`src/rtl/fsm_stream_arbiter.sv`:
```
// fsm_stream_arbiter: round-robin scheduler sharing one serial 3-state Mealy
// engine (A/B/C, input x, outputs y/z) among N requesters. Each granted job
// streams its data LSB-first through the engine, which starts in A for every
// job, and returns the captured y/z streams plus the final engine state.
// Optional feature: define FSA_ABORT_EN to add the 'abort' input, which
// cancels a running job without a done pulse.
module fsm_stream_arbiter #(
  parameter int N      = 4,
  parameter int MAXLEN = 8,
  localparam int LW    = $clog2(MAXLEN + 1),
  localparam int IW    = (N > 1) ? $clog2(N) : 1
) (
  input  logic                  clk,
  input  logic                  rst,
`ifdef FSA_ABORT_EN
  input  logic                  abort,
`endif
  input  logic [N-1:0]          req,
  input  logic [N*LW-1:0]       req_len,
  input  logic [N*MAXLEN-1:0]   req_data,
  output logic [N-1:0]          ack,
  output logic                  busy,
  output logic                  done,
  output logic [IW-1:0]         res_id,
  output logic [MAXLEN-1:0]     res_y,
  output logic [MAXLEN-1:0]     res_z,
  output logic [LW-1:0]         res_len,
  output logic [1:0]            res_st
);

  // Bit counter only needs to address bits 0..MAXLEN-1
  localparam int CW = (MAXLEN > 1) ? $clog2(MAXLEN) : 1;

  // Engine state encoding; 2'b10 is illegal and recovers to A
  localparam logic [1:0] ST_A = 2'b00;
  localparam logic [1:0] ST_B = 2'b01;
  localparam logic [1:0] ST_C = 2'b11;

  typedef enum logic [1:0] {
    S_IDLE = 2'b00,
    S_RUN  = 2'b01,
    S_DONE = 2'b10
  } ctrl_e;

  ctrl_e               state_q, state_d;
  logic [IW-1:0]       ptr_q, ptr_d;
  logic [MAXLEN-1:0]   data_q, data_d;
  logic [LW-1:0]       len_q, len_d;
  logic [IW-1:0]       id_q, id_d;
  logic [1:0]          eng_q, eng_d;
  logic [CW-1:0]       cnt_q, cnt_d;
  logic [MAXLEN-1:0]   ry_q, ry_d;
  logic [MAXLEN-1:0]   rz_q, rz_d;
  logic [N-1:0]        ack_q, ack_d;

  logic                gnt_found;
  logic [IW-1:0]       gnt_idx;
  logic [IW-1:0]       cand;
  logic [LW-1:0]       len_in;
  logic [LW-1:0]       len_cl;
  logic [3:0]          step;
  logic                abort_w;

`ifdef FSA_ABORT_EN
  assign abort_w = abort;
`else
  assign abort_w = 1'b0;
`endif

  // One engine step: returns {next_state, y, z}
  function automatic logic [3:0] eng_step(input logic [1:0] st, input logic x);
    logic [3:0] r;
    case (st)
      ST_A:    r = x ? {ST_C, 2'b11} : {ST_B, 2'b01};
      ST_B:    r = x ? {ST_C, 2'b10} : {ST_B, 2'b10};
      ST_C:    r = x ? {ST_C, 2'b01} : {ST_A, 2'b10};
      default: r = {ST_A, 2'b00};
    endcase
    return r;
  endfunction

  // Round-robin search: first asserted request at or above ptr, with wrap
  always_comb begin
    gnt_found = 1'b0;
    gnt_idx   = '0;
    cand      = '0;
    for (int k = 0; k < N; k++) begin
      cand = IW'((int'(ptr_q) + k) % N);
      if (!gnt_found && req[cand]) begin
        gnt_found = 1'b1;
        gnt_idx   = cand;
      end
    end
  end

  // Operand length of the candidate, clamped to MAXLEN
  always_comb begin
    len_in = req_len[int'(gnt_idx)*LW +: LW];
    len_cl = (len_in > LW'(MAXLEN)) ? LW'(MAXLEN) : len_in;
  end

  // Controller next state plus datapath updates (grant, bit step, abort)
  always_comb begin
    state_d = state_q;
    ptr_d   = ptr_q;
    data_d  = data_q;
    len_d   = len_q;
    id_d    = id_q;
    eng_d   = eng_q;
    cnt_d   = cnt_q;
    ry_d    = ry_q;
    rz_d    = rz_q;
    ack_d   = '0;
    step    = '0;
    case (state_q)
      S_IDLE: begin
        if (gnt_found) begin
          ack_d[gnt_idx] = 1'b1;
          ptr_d   = (gnt_idx == IW'(N - 1)) ? '0 : gnt_idx + IW'(1);
          data_d  = req_data[int'(gnt_idx)*MAXLEN +: MAXLEN];
          len_d   = len_cl;
          id_d    = gnt_idx;
          eng_d   = ST_A;
          cnt_d   = '0;
          ry_d    = '0;
          rz_d    = '0;
          state_d = (len_cl == '0) ? S_DONE : S_RUN;
        end
      end
      S_RUN: begin
        if (abort_w) begin
          // Partial results stay visible; ptr already moved at grant
          state_d = S_IDLE;
        end else begin
          step        = eng_step(eng_q, data_q[cnt_q]);
          eng_d       = step[3:2];
          ry_d[cnt_q] = step[1];
          rz_d[cnt_q] = step[0];
          cnt_d       = cnt_q + CW'(1);
          if (LW'(cnt_q) == len_q - LW'(1)) begin
            state_d = S_DONE;
          end
        end
      end
      S_DONE: begin
        state_d = S_IDLE;
      end
      default: begin
        state_d = S_IDLE;
      end
    endcase
  end

  // Controller state register
  always_ff @(posedge clk or negedge rst) begin
    if (!rst) begin
      state_q <= S_IDLE;
    end else begin
      state_q <= state_d;
    end
  end

  // Arbitration pointer, job operands, engine and result registers
  always_ff @(posedge clk or negedge rst) begin
    if (!rst) begin
      ptr_q  <= '0;
      data_q <= '0;
      len_q  <= '0;
      id_q   <= '0;
      eng_q  <= ST_A;
      cnt_q  <= '0;
      ry_q   <= '0;
      rz_q   <= '0;
      ack_q  <= '0;
    end else begin
      ptr_q  <= ptr_d;
      data_q <= data_d;
      len_q  <= len_d;
      id_q   <= id_d;
      eng_q  <= eng_d;
      cnt_q  <= cnt_d;
      ry_q   <= ry_d;
      rz_q   <= rz_d;
      ack_q  <= ack_d;
    end
  end

  assign ack     = ack_q;
  assign busy    = (state_q != S_IDLE);
  assign done    = (state_q == S_DONE);
  assign res_id  = id_q;
  assign res_y   = ry_q;
  assign res_z   = rz_q;
  assign res_len = len_q;
  assign res_st  = eng_q;

endmodule

```
`config.mk`:
```
export PLATFORM = ihp-sg13g2
export DESIGN_NAME = fsm_stream_arbiter
export DESIGN_NICKNAME = d
export VERILOG_FILES = /design/src/rtl/fsm_stream_arbiter.sv
export SDC_FILE = /design/constraint.sdc
export NUM_CORES = 1
export LEC_CHECK = 0
export BUFFER_PORTS_ARGS = -buffer_cell sg13g2_buf_2
export CAP_MARGIN = 20
export CORE_MARGIN = 35
export CORE_UTILIZATION = 40
export DETAILED_ROUTE_END_ITERATION = 16
export GPL_TIMING_DRIVEN = 1
export HOLD_SLACK_MARGIN = 0.05
export PLACE_DENSITY = 0.66
export SETUP_SLACK_MARGIN = 0.05
export SLEW_MARGIN = 20
export SYNTH_ARGS = -nofsm -noshare
export SYNTH_HDL_FRONTEND = slang
export SYNTH_SLANG_ARGS = --single-unit
```
`constraint.sdc`:
```
create_clock -name clk -period 4.2 [get_ports clk]
set_input_delay 0.63 -clock clk [delete_from_list [all_inputs] [get_ports clk]]
set_output_delay 0.63 -clock clk [all_outputs]
set_load 0.01 [all_outputs]
```
# After elaboration in Yosys (flattened, before gate mapping)
# Index checks and enable logic that the tools add are counted.
[op_classes]
n_addsub = 6
magnitude_cmp = 9
eq_ne = 8
shifts = 2
n_mux = 44
reduce_logical = 16
[ops]
columns = ["op", "count"]
rows = [
  ["one-hot mux 8 bit (2 select lines)", 2],
  ["variable part select 32 x 6 -> 8 bit", 1],
  ["two-way mux 4 bit", 7],
  ["two-way mux 2 bit", 9],
  ["bitwise mux 8 bit", 2],
  ["variable part select 16 x 5 -> 4 bit", 1],
  ["less-than comparator 2 x 3 -> 1 bit, second input constant", 5],
  ["one-hot mux 4 bit (3 select lines)", 1],
  ["two-way mux 1 bit", 11],
  ["binary-select mux 1 bit (select 2 bit)", 4],
  ["two-way mux 8 bit", 1],
  ["one-hot mux 2 bit (2 select lines)", 2],
  ["== test 2 bit, second input constant", 3],
  ["one-hot mux 3 bit (2 select lines)", 1],
  ["AND reduction 2 bit", 3],
  ["logical AND 1 bit", 5],
  ["adder 2 x 1 -> 2 bit, second input constant", 2],
  ["adder 2 bit, second input constant", 2],
  ["== test 2 x 1 -> 1 bit, second input constant", 2],
  ["== test 3 x 4 -> 1 bit", 1],
  ["> comparator 4 bit, second input constant", 1],
  ["zero test 2 bit", 2],
  ["zero test 4 bit", 1],
  ["less-than comparator 3 x 4 -> 1 bit, second input constant", 1],
  ["other kinds (11)", 15],
]
[totals]
regBits = 43
inputBits = 54
output_inout_bits = 30
elab_cells = 95

# Longest topological paths before layout
# Gate-level depths: netlist (run 1).
[logic_depth]
word_depth = 19
depth_mapped = 8

# Worst setup path before layout (run 1)
# Ideal clock, no wire load.
[synth_timing]
path_kind = "input -> register"
startpoint = "input port req[3]"
endpoint = "register state_q[1]"
setup_time_ns = 0.118
arrival_ns = 1.600
path_slack_ns = 2.482
path_stages = 7
cell_sequence = "nor2b_2 > or2_1 > a221oi_1 > buf_4 > mux4_1 > nor4_2 > a21o_1"
[synth_via]
elab_chain_len = 19
[synth_rtl]
columns = ["item", "line_no", "source"]
rows = [
  ["start, declared", "18", "input logic [N-1:0] req,"],
  ["binary-select mux 1 bit (select 2 bit)", "89", "if (!gnt_found && req[cand]) begin"],
  ["two-way mux 1 bit (not written as such)", "89", ""],
  ["two-way mux 1 bit", "89", ""],
  ["zero test 1 bit", "89", ""],
  ["logical AND 1 bit", "89", ""],
  ["two-way mux 1 bit", "89", ""],
  ["zero test 1 bit", "89", ""],
  ["logical AND 1 bit", "89", ""],
  ["(+3 left out)", "--", ""],
  ["two-way mux 2 bit", "89", ""],
  ["variable part select 16 x 5 -> 4 bit", "98", "len_in = req_len[int'(gnt_idx)*LW +: LW];"],
  ["> comparator 4 bit", "99", "len_cl = (len_in > LW'(MAXLEN)) ? LW'(MAXLEN) : len_in;"],
  ["two-way mux 4 bit", "99", ""],
  ["zero test 4 bit", "127", "state_d = (len_cl == '0) ? S_DONE : S_RUN;"],
  ["two-way mux 2 bit", "127", ""],
  ["two-way mux 2 bit", "117", "if (gnt_found) begin"],
  ["one-hot mux 2 bit (2 select lines)", "115", "case (state_q)"],
  ["end signal, assigned", "159", "state_q <= state_d;"],
  ["end, declared", "45", "ctrl_e state_q, state_d;"],
]
# Parallel ways exist; a longest one is shown, timed or not. The select of a mux whose other input is x is not followed.
# A chain may end at the register's enable or synchronous reset.

# Final worst setup path (run 1)
[layout_timing]
startpoint = "input port req[3]"
endpoint = "register data_q[4]"
[layout_via]
elab_chain_len = 13
[layout_rtl]
columns = ["item", "line_no", "source"]
rows = [
  ["binary-select mux 1 bit (select 2 bit)", "89", ""],
  ["two-way mux 1 bit (not written as such)", "89", ""],
  ["two-way mux 1 bit", "89", ""],
  ["zero test 1 bit", "89", ""],
  ["logical AND 1 bit", "89", ""],
  ["two-way mux 1 bit", "89", ""],
  ["zero test 1 bit", "89", ""],
  ["logical AND 1 bit", "89", ""],
  ["two-way mux 1 bit", "89", ""],
  ["zero test 1 bit", "89", ""],
  ["logical AND 1 bit", "89", ""],
  ["two-way mux 2 bit or two-way mux 1 bit (tied branches)", "89", ""],
  ["variable part select 32 x 6 -> 8 bit or AND reduction 2 bit (tied branches)", "--", ""],
  ["end signal, assigned", "177", "data_q <= data_d;"],
  ["end, declared", "47", "logic [MAXLEN-1:0] data_q, data_d;"],
]
# Parallel ways exist; a longest one is shown, timed or not. The select of a mux whose other input is x is not followed.

==> results of run 1 <==
worst max-delay path by stage:
| stage | startpoint | end | slack [ns] |
|---|---|---|---|
| 6_report | req[3] | data_q[4] | 2.18 |
| 2_1_floorplan | req[3] | state_q[1] | 2.48 |
| 5_1_grt | req[3] | data_q[1] | 2.11 |
| 4_1_cts | req[3] | data_q[4] | 2.18 |
| 3_5_place_dp | req[3] | data_q[4] | 1.93 |
| 3_3_place_gp | req[3] | data_q[1] | 1.96 |
registers in the layout (all words and copies together), names as in the netlist:
signal   flops
state_q      2
res_st       2
cnt_q        3
res_len      4
data_q       8
ack          4
res_z        8
res_id       2
ptr_q        2
res_y        8
through the flow:
stage          hold slack, ns  cell area [sq um]
2_1_floorplan           0.288               4150
3_3_place_gp            0.275               4920
3_5_place_dp            0.278               4920
4_1_cts                 0.291               5080
5_1_grt                 0.298               5080
6_report                0.286               5080
final cells by class:
type                            count  area [sq um]  share of cell area [%]
Multi-Input combinational cell    153          1910                    37.5
Clock buffer                        9           131                    2.57
Clock inverter                      5          27.2                   0.536
Sequential cell                    43          2110                    41.5
Timing Repair Buffer               99           869                    17.1
Inverter                            7          38.1                   0.750
power by group through the flow:
stage / clock [mW] / sequential, mW / combinational [mW]
after global placement: 0 / 0.875 / 0.657
final: 0.171 / 0.868 / 0.656
after detailed placement: 0 / 0.876 / 0.671
after floorplan: 0 / 0.868 / 0.474
after CTS: 0.177 / 0.871 / 0.671
after global routing: 0.192 / 0.886 / 0.728
cell families (layout without fill, tap and decap cells):
group	Yosys count	after routing	share of synthesized area [%]
muxes	25	25	17.2
buffers and inverters	17	120	3.41
xor gates and xnor gates	3	3	1.05
DFF	43	43	50.7
AOI/OAI and AO/OA	46	46	11.2
and+or+nand+nor	79	79	16.5
cells in the mapped netlist (all sizes together):
library cell	count
inv	7
a22oi	2
nand2b	7
nand2	26
nor4	2
and3	1
o21ai	27
nor3	4
buf	10
nor2b	7
a221oi	2
nand3b	2
or2	2
mux4	13
dfrbpq	43
xnor2	3
a21o	6
nor2	14
and4	1
mux2	12
nand4	3
and2	4
a21oi	9
nand3	6
per-layer routing:
metal	wire length, microns	global-route usage [%]	vias to the layer above
Metal5	0	0	-
Metal4	98	0	0
Metal3	5070	8.30	24
Metal1	-	-	1016
Metal2	4760	10.0	802
worst reg2reg max path, stage by stage, from the launching register on:
cell	delay [ns]
dfrbpq_1	0.23
nor2b_2	0.11
or2_1	0.10
a221oi_1	0.38
buf_1	0.23
buf_1	0.26
mux4_1	0.29
mux2_1	0.11
==> results_dict.tcl, run 1 <==
set metrics [dict create \
    status "completed" \
    cts_root_buf "buf_4" \
    placed_cells 302 \
    firstDrtPassIters 4 \
    drtAntennaViolNets 0 \
    wirelength_microns 9930 \
    gp_congestion 0.590 \
    setup-violations-final 0 \
    startpoint_type "input port" \
    ys_warn_count 1 \
    cts_setup_buffers 0 \
    critPathTopFamily "buffers and inverters" \
    fillers 583 \
    slew_violations 0 \
    cts_hold_buffers 0 \
    power.density_nw_per_um2 334 \
    crit_arrival_ns 2.13 \
    nWellTaps 0 \
    final_common_cell "buf_2" \
    cts_tree "done" \
    wl_per_cell_microns 31.4 \
    initialDrtViolationCount 100 \
    maxCapViolCount 0 \
    finalHoldViolations 0 \
    dp_hpwl_microns 8500 \
    die_y_microns 172 \
    hold_path.class "register to register" \
    hp-start "res_z[1]" \
    io_pins 84 \
    critPathMaxStageDelay_ns 0.38 \
    post-route-min-period_ns 2.02 \
    syn_area_sq_um 4150 \
    dp_slack_ns 1.93 \
    grtUsageTotal_pct 4.54 \
    synth_seq_cells 43 \
    fanout_violations 0 \
    pwr-share-comb_pct 38.7 \
    mostFrequentLayoutCells "buf_2, dfrbpq_1, o21ai_1" \
    grt_pass1_wl_microns 14300 \
    coreArea_sq_um 10000 \
    rsz0062_at_grt "false" \
    netlist.area_leader.share_pct 50.7 \
    critPathBufInv 3 \
    grt_max_degree 9 \
    r2r_end "data_q[4]" \
    globalRouteOverflowTotal 0 \
    clock_latency_ns 0.23 \
    drive_above_1_share_pct 30.7 \
    net-switching-power_uw 491 \
    fp.dieArea_sq_um 29600 \
    via_per_inst 5.83 \
    p_seq_share_pct 51.2 \
    final_cell_count_no_fill 316 \
    worst_slew_pin_slew_ns 0.458 \
    h-tree-depth 3 \
    worst-path-stages 8 \
    cts_sinks 43 \
    hold_end "res_z[1]" \
    grt_pass1_vias 1991 \
    p_int_mw 1.20 \
    num_rows 26 \
    nets 367 \
    power_mw 1.70 \
    rrSetupSlack_ns 2.36 \
    post-route-period-util_pct 48.0 \
    finalSetupTns_ns 0 \
    clkPwrFrac_pct 10.1 \
    cts_buffer_depth 2 \
    yosysTopAreaCell "dfrbpq_1" \
    critPathSlowestCell "a221oi_1" \
    num_vias 1842 \
    cts_resized 0 \
    antenna_cells 0 \
    reg2reg_depth 7 \
    crit_required_ns 4.31 \
    cp_max_fo 8 \
    crit_path_frequent_cell "buf_1" \
    cts_made_buffers 9 \
    worst_slack_ns 2.18 \
    crit_chain "buf_2, nor2b_2, or2_1, a221oi_1, buf_1, buf_1, mux4_1, mux2_1" \
    antenna_found_initial 0 \
    hold_depth 2 \
    fmax_ghz 0.496 \
    area_growth_pct 22.2 \
    irDropWorstVdd_mv 4.00 \
    ys_seq_area_share_pct 50.7 \
    syn_inst 213 \
    slew_headroom_pct 81.7 \
    fin_skew_ns 0.00423 \
    drc 0 \
    clk_pin_slew_worst_paths_ns 0.04 \
    final_util_pct 50.8 \
    swShare_pct 29.0 \
    synth_fp_nets 267 \
    synthDistinctLibCells 30 \
    die_width_microns 172 \
    reg2reg_from "ptr_q[1]" \
    syn_area_per_cell_sq_um 19.5 \
    portBuffers 83 \
    end_kind "register" \
    initial_core_util_pct 41.5 \
    leakagePower_nw 335 \
    critPathKind "input port to register" \
    synthTopCellsByArea "dfrbpq_1, mux4_1, o21ai_1" \
]
No activity file was read; power rests on OpenSTA's default activity.
==> inputs of run 2 (changes only) <==
--- a/config.mk
+++ b/config.mk
@@ -12,7 +12,7 @@
 export DETAILED_ROUTE_END_ITERATION = 16
 export GPL_TIMING_DRIVEN = 1
 export HOLD_SLACK_MARGIN = 0.05
-export PLACE_DENSITY = 0.66
+export PLACE_DENSITY = 0.68
 export SETUP_SLACK_MARGIN = 0.05
 export SLEW_MARGIN = 20
 export SYNTH_ARGS = -nofsm -noshare
==> constraint.sdc (replaced) <==
create_clock -name clk -period 1.8 [get_ports clk]
set_input_delay 0.27 -clock clk [delete_from_list [all_inputs] [get_ports clk]]
set_output_delay 0.27 -clock clk [all_outputs]
set_load 0.01 [all_outputs]
==> run 2 against run 1 <==
Effect of this change: sequential power grew 130%; routed wire length grew 3.1%; count of clock-buffer cells in the layout is the same; highest routed layer unchanged.
==> results_dict.tcl, run 2 (synthesis results as in run 1) <==
set metrics [dict create \
    register_area_sq_um 2110 \
    final_util_pct 51.3 \
    wl_metal3_microns 5160 \
    initialDrtViolationCount 70 \
    clock_latency_ns 0.23 \
    initial_core_util_pct 41.5 \
    cts_setup_buffers 0 \
    worst_slack_ns 0.301 \
    final_common_cell "buf_2" \
    dp_slack_ns 0.252 \
    dp_hpwl_microns 8610 \
    pwr-share-comb_pct 39.1 \
    irDropWorstVdd_mv 6.95 \
    multi_input_area_sq_um 1910 \
    coreArea_sq_um 10000 \
    rsz0062_at_grt "false" \
    drtAntennaViolNets 0 \
    fin_skew_ns 0.00563 \
    cts_tree "done" \
    clkPwrFrac_pct 10.2 \
    wl_per_cell_microns 31.8 \
    end_kind "register" \
    setup-violations-final 0 \
    wl_metal4_microns 69 \
    grtUsageTotal_pct 4.68 \
    h-tree-depth 3 \
    reg2reg_from "ptr_q[1]" \
    fanout_violations 0 \
    wirelength_microns 10200 \
    cp_max_fo 6 \
    cts_hold_buffers 0 \
    fillers 561 \
    portBuffers 83 \
    cts_root_buf "buf_4" \
    mostFrequentLayoutCells "buf_2, dfrbpq_1, o21ai_1" \
    leakagePower_nw 334 \
    status "completed" \
    finalHoldViolations 0 \
    post-route-min-period_ns 1.50 \
    power.density_nw_per_um2 780 \
    grt_pass1_vias 2051 \
    fmax_ghz 0.667 \
    finalSetupTns_ns 0 \
    globalRouteOverflowTotal 0 \
    die_width_microns 172 \
    nWellTaps 0 \
    area_growth_pct 23.4 \
    grt_pass1_wl_microns 14600 \
    startpoint_type "register" \
    num_vias 1902 \
    post-route-period-util_pct 83.3 \
    nets 373 \
    crit_required_ns 1.91 \
    die_y_microns 172 \
    drc 0 \
    cts_buffer_depth 2 \
    dpl-instance-area_sq_um 4970 \
    swShare_pct 29.5 \
    cp-startpoint "ptr_q[1]" \
    crit_arrival_ns 1.61 \
    num_rows 26 \
    grt_max_degree 9 \
    critPathKind "register to register" \
    routedLengthmetal2_microns 5010 \
    critPathMaxStageDelay_ns 0.31 \
    net-switching-power_mw 1.18 \
    crit_chain "nor2b_2, or2_1, a221oi_1, buf_1, mux4_1, nor4_2, a21o_1" \
    antenna_found_initial 0 \
    p_int_mw 2.82 \
    highest_layer "Metal4" \
    final_area_sq_um 5130 \
    hold_path.class "input port to asynchronous set/reset pin" \
    gp_congestion 0.578 \
    fp.dieArea_sq_um 29600 \
    critPathSlowestCell "mux4_1" \
    holdWs_ns 0.251 \
    slew_violations 0 \
    rrSetupSlack_ns 0.30 \
    slew_headroom_pct 85.6 \
    cts_resized 0 \
    worst_slew_pin_slew_ns 0.361 \
    p_seq_share_pct 50.7 \
    cts_made_buffers 9 \
    antenna_cells 0 \
    via_per_inst 5.91 \
    clk_pin_slew_worst_paths_ns 0.05 \
    maxCapViolCount 0 \
    cts_sinks 43 \
    firstDrtPassIters 4 \
    drive_above_1_share_pct 30.7 \
    io_pins 84 \
]
run 2: metal layers:
layer / GRT usage [%] / vias to the layer above
Metal5: 0 / -
Metal1: - / 1028
Metal3: 8.47 / 18
Metal2: 10.4 / 856
Metal4: 0 / 0
run 2: layout make-up:
class | count | area share, %
Timing Repair Buffer | 105 | 17.9
Clock inverter | 5 | 0.531
Multi-Input combinational cell | 153 | 37.2
Sequential cell | 43 | 41.1
Clock buffer | 9 | 2.55
Inverter | 7 | 0.743
run 2: stage by stage:
stage | total power [mW] | cells
floorplan | 3.13 | 213
global placement | 3.59 | 308
detailed placement | 3.63 | 308
CTS | 4.04 | 322
global route | 4.24 | 322
finish | 4.00 | 322
run 2: power groups by stage:
| stage | registers [mW] | logic [mW] | clock network [mW] |
|---|---|---|---|
| floorplan | 2.02 | 1.11 | 0 |
| global placement | 2.05 | 1.55 | 0 |
| detailed placement | 2.05 | 1.58 | 0 |
| CTS | 2.04 | 1.58 | 0.416 |
| global route | 2.07 | 1.72 | 0.453 |
| finish | 2.03 | 1.56 | 0.409 |
run 2: final timing paths:
check                           cells after the start         end
worst max-delay path                                7  state_q[1]
worst min-delay path                                1    res_z[7]
worst max register to register                      7  state_q[1]
worst min register to register                      2    res_z[1]
max in group asynchronous                           3    res_y[1]
min in group clk                                    2    res_z[1]
run 2: critical path, delay by kind of cell (launching register included):
family	cells	cell delay [ns]
AND/OR/NAND/NOR	3	0.40
buffers and inverters	1	0.18
AO/OA/AOI/OAI	2	0.26
flip-flops	1	0.23
multiplexers	1	0.31
==> inputs of run 3 (changes only) <==
==> constraint.sdc (replaced) <==
create_clock -name clk -period 1.3 [get_ports clk]
set_input_delay 0.195 -clock clk [delete_from_list [all_inputs] [get_ports clk]]
set_output_delay 0.195 -clock clk [all_outputs]
set_load 0.01 [all_outputs]
==> run 3 against run 2 <==
Effect of this change: the flow now finishes with violations (negative setup slack); final cell count grew 9.9%; largest cell class unchanged; highest routed layer is now Metal5; sequential share of layout area is 3.1 points lower; clock skew up 0.0017 ns; design area increased by 8.4%; global-route usage decreased by 0.070 points; critical endpoint unchanged; clock power is 38% higher; maximum frequency increased by 9.4%; core utilization grew 4.3 points.
==> results_dict.tcl, run 3 (synthesis results as in run 1) <==
set metrics [dict create \
    dpl-instance-area_sq_um 5230 \
    cts_buffer_depth 2 \
    end_kind "register" \
    mostFrequentLayoutCells "buf_2, dfrbpq_1, buf_1" \
    post-route-min-period_ns 1.37 \
    cts_sinks 43 \
    fmax_ghz 0.730 \
    final_common_cell "buf_2" \
    grt_pass1_vias 2080 \
    grtUsageTotal_pct 4.61 \
    finalHoldViolations 0 \
    firstDrtPassIters 4 \
    drive_above_1_share_pct 33.6 \
    irDropWorstVdd_mv 13.5 \
    portBuffers 83 \
    nWellTaps 0 \
    final_util_pct 55.6 \
    initialDrtViolationCount 83 \
    setup-violations-final 5 \
    globalRouteOverflowTotal 0 \
    maxCapViolCount 0 \
    power.density_nw_per_um2 1070 \
    post-route-period-util_pct 105 \
    antenna_found_initial 0 \
    wl_per_cell_microns 29.6 \
    critPathBufInv 1 \
    nets 405 \
    wirelength_microns 10500 \
    power_mw 5.97 \
    die_width_microns 172 \
    critPathSlowestCell "mux4_1" \
    crit_arrival_ns 1.48 \
    grt_max_degree 9 \
    status "finished with violations" \
    area_growth_pct 33.7 \
    dp_hpwl_microns 8660 \
    slew_violations 0 \
    worst_slack_ns -0.0701 \
    holdWs_ns 0.227 \
    critPathMaxStageDelay_ns 0.27 \
    startpoint_type "register" \
    grt_pass1_wl_microns 14900 \
    cts_tree "done" \
    die_y_microns 172 \
    cts_made_buffers 9 \
    rsz0062_at_grt "true" \
    cts_root_buf "buf_4" \
    worst_slew_pin_slew_ns 0.283 \
    gp_congestion 0.569 \
    fillers 547 \
    clock_latency_ns 0.23 \
    violations "negative setup slack" \
    clk_pin_slew_worst_paths_ns 0.04 \
    fin_skew_ns 0.00735 \
    crit_required_ns 1.41 \
    crit_chain "nor2b_2, or2_1, a221oi_1, buf_2, mux4_1, nor4_2, a21o_1" \
    drtAntennaViolNets 0 \
    dp_slack_ns -0.0684 \
    io_pins 84 \
    fp.dieArea_sq_um 29600 \
    num_rows 26 \
    initial_core_util_pct 41.5 \
    finalSetupTns_ns -0.0995 \
    num_vias 2027 \
    antenna_cells 0 \
    final_area_sq_um 5560 \
    h-tree-depth 3 \
    slew_headroom_pct 88.7 \
    critPathKind "register to register" \
    via_per_inst 5.73 \
    hold_path.class "input port to asynchronous set/reset pin" \
    leakagePower_nw 315 \
    final_cell_count_no_fill 354 \
    rrSetupSlack_ns -0.07 \
    critPathTopFamily "simple AND/OR/NAND/NOR gates" \
    placed_cells 333 \
    coreArea_sq_um 10000 \
    drc 0 \
    fanout_violations 0 \
    cp_max_fo 4 \
]
[run 3: cell types whose count changed in the layout (fill, tap and decap cells not counted)]
cell,before,now
a21oi_1,7,6
a21oi_2,2,3
and4_1,1,0
and4_2,0,1
buf_1,20,37
buf_16,0,2
buf_2,85,91
buf_4,9,11
buf_8,0,5
dfrbpq_1,43,41
dfrbpq_2,0,2
nand2_1,26,25
nand2_2,0,1
[run 3: path summary, 6_finish.rpt]
path / to / startpoint / cells past startpoint
max in group asynchronous: data_q[0] / rst / 3
min in group clk: res_y[0] / res_y[0] / 2
max reg2reg: state_q[1] / ptr_q[1] / 7
min reg2reg: res_y[0] / res_y[0] / 2
max: state_q[1] / ptr_q[1] / 7
min: res_z[5] / rst / 1
[run 3: final cells by class]
class                           count  area [sq um]  area share, %
Sequential cell                    43          2110           38.0
Multi-Input combinational cell    153          1920           34.5
Timing Repair Buffer              137          1330           24.0
Clock buffer                        9           131           2.35
Inverter                            7          38.1          0.686
Clock inverter                      5          27.2          0.490
[run 3: metal layers]
layer   vias up  routed length [microns]  global-route usage, %
Metal5        -                       34                      0
Metal4        2                      136                      0
Metal3       33                     5020                   8.29
Metal2      898                     5290                   10.4
Metal1     1094                        -                      -
[run 3: power by group]
part	switching [mW]	internal, mW	total [mW]
logic	1.19	1.42	2.61
clock network	0.298	0.266	0.564
registers	0.240	2.56	2.80
total	1.72	4.25	5.97
[run 3: repair_timing]
item                       CTS  global route
setup buffers                5             4
setup endpoints to repair   17            26
gates resized for setup      2            12
pin swaps                    6             6
hold buffers                 0             0
cloned                       0             0
[run 3: worst reg2reg max path, stage delays in order (launching register included)]
cell and delay, ns:
dfrbpq_2 0.20, nor2b_2 0.09, or2_1 0.10, a221oi_1 0.12, buf_2 0.15, mux4_1 0.27, nor4_2 0.19, a21o_1 0.14
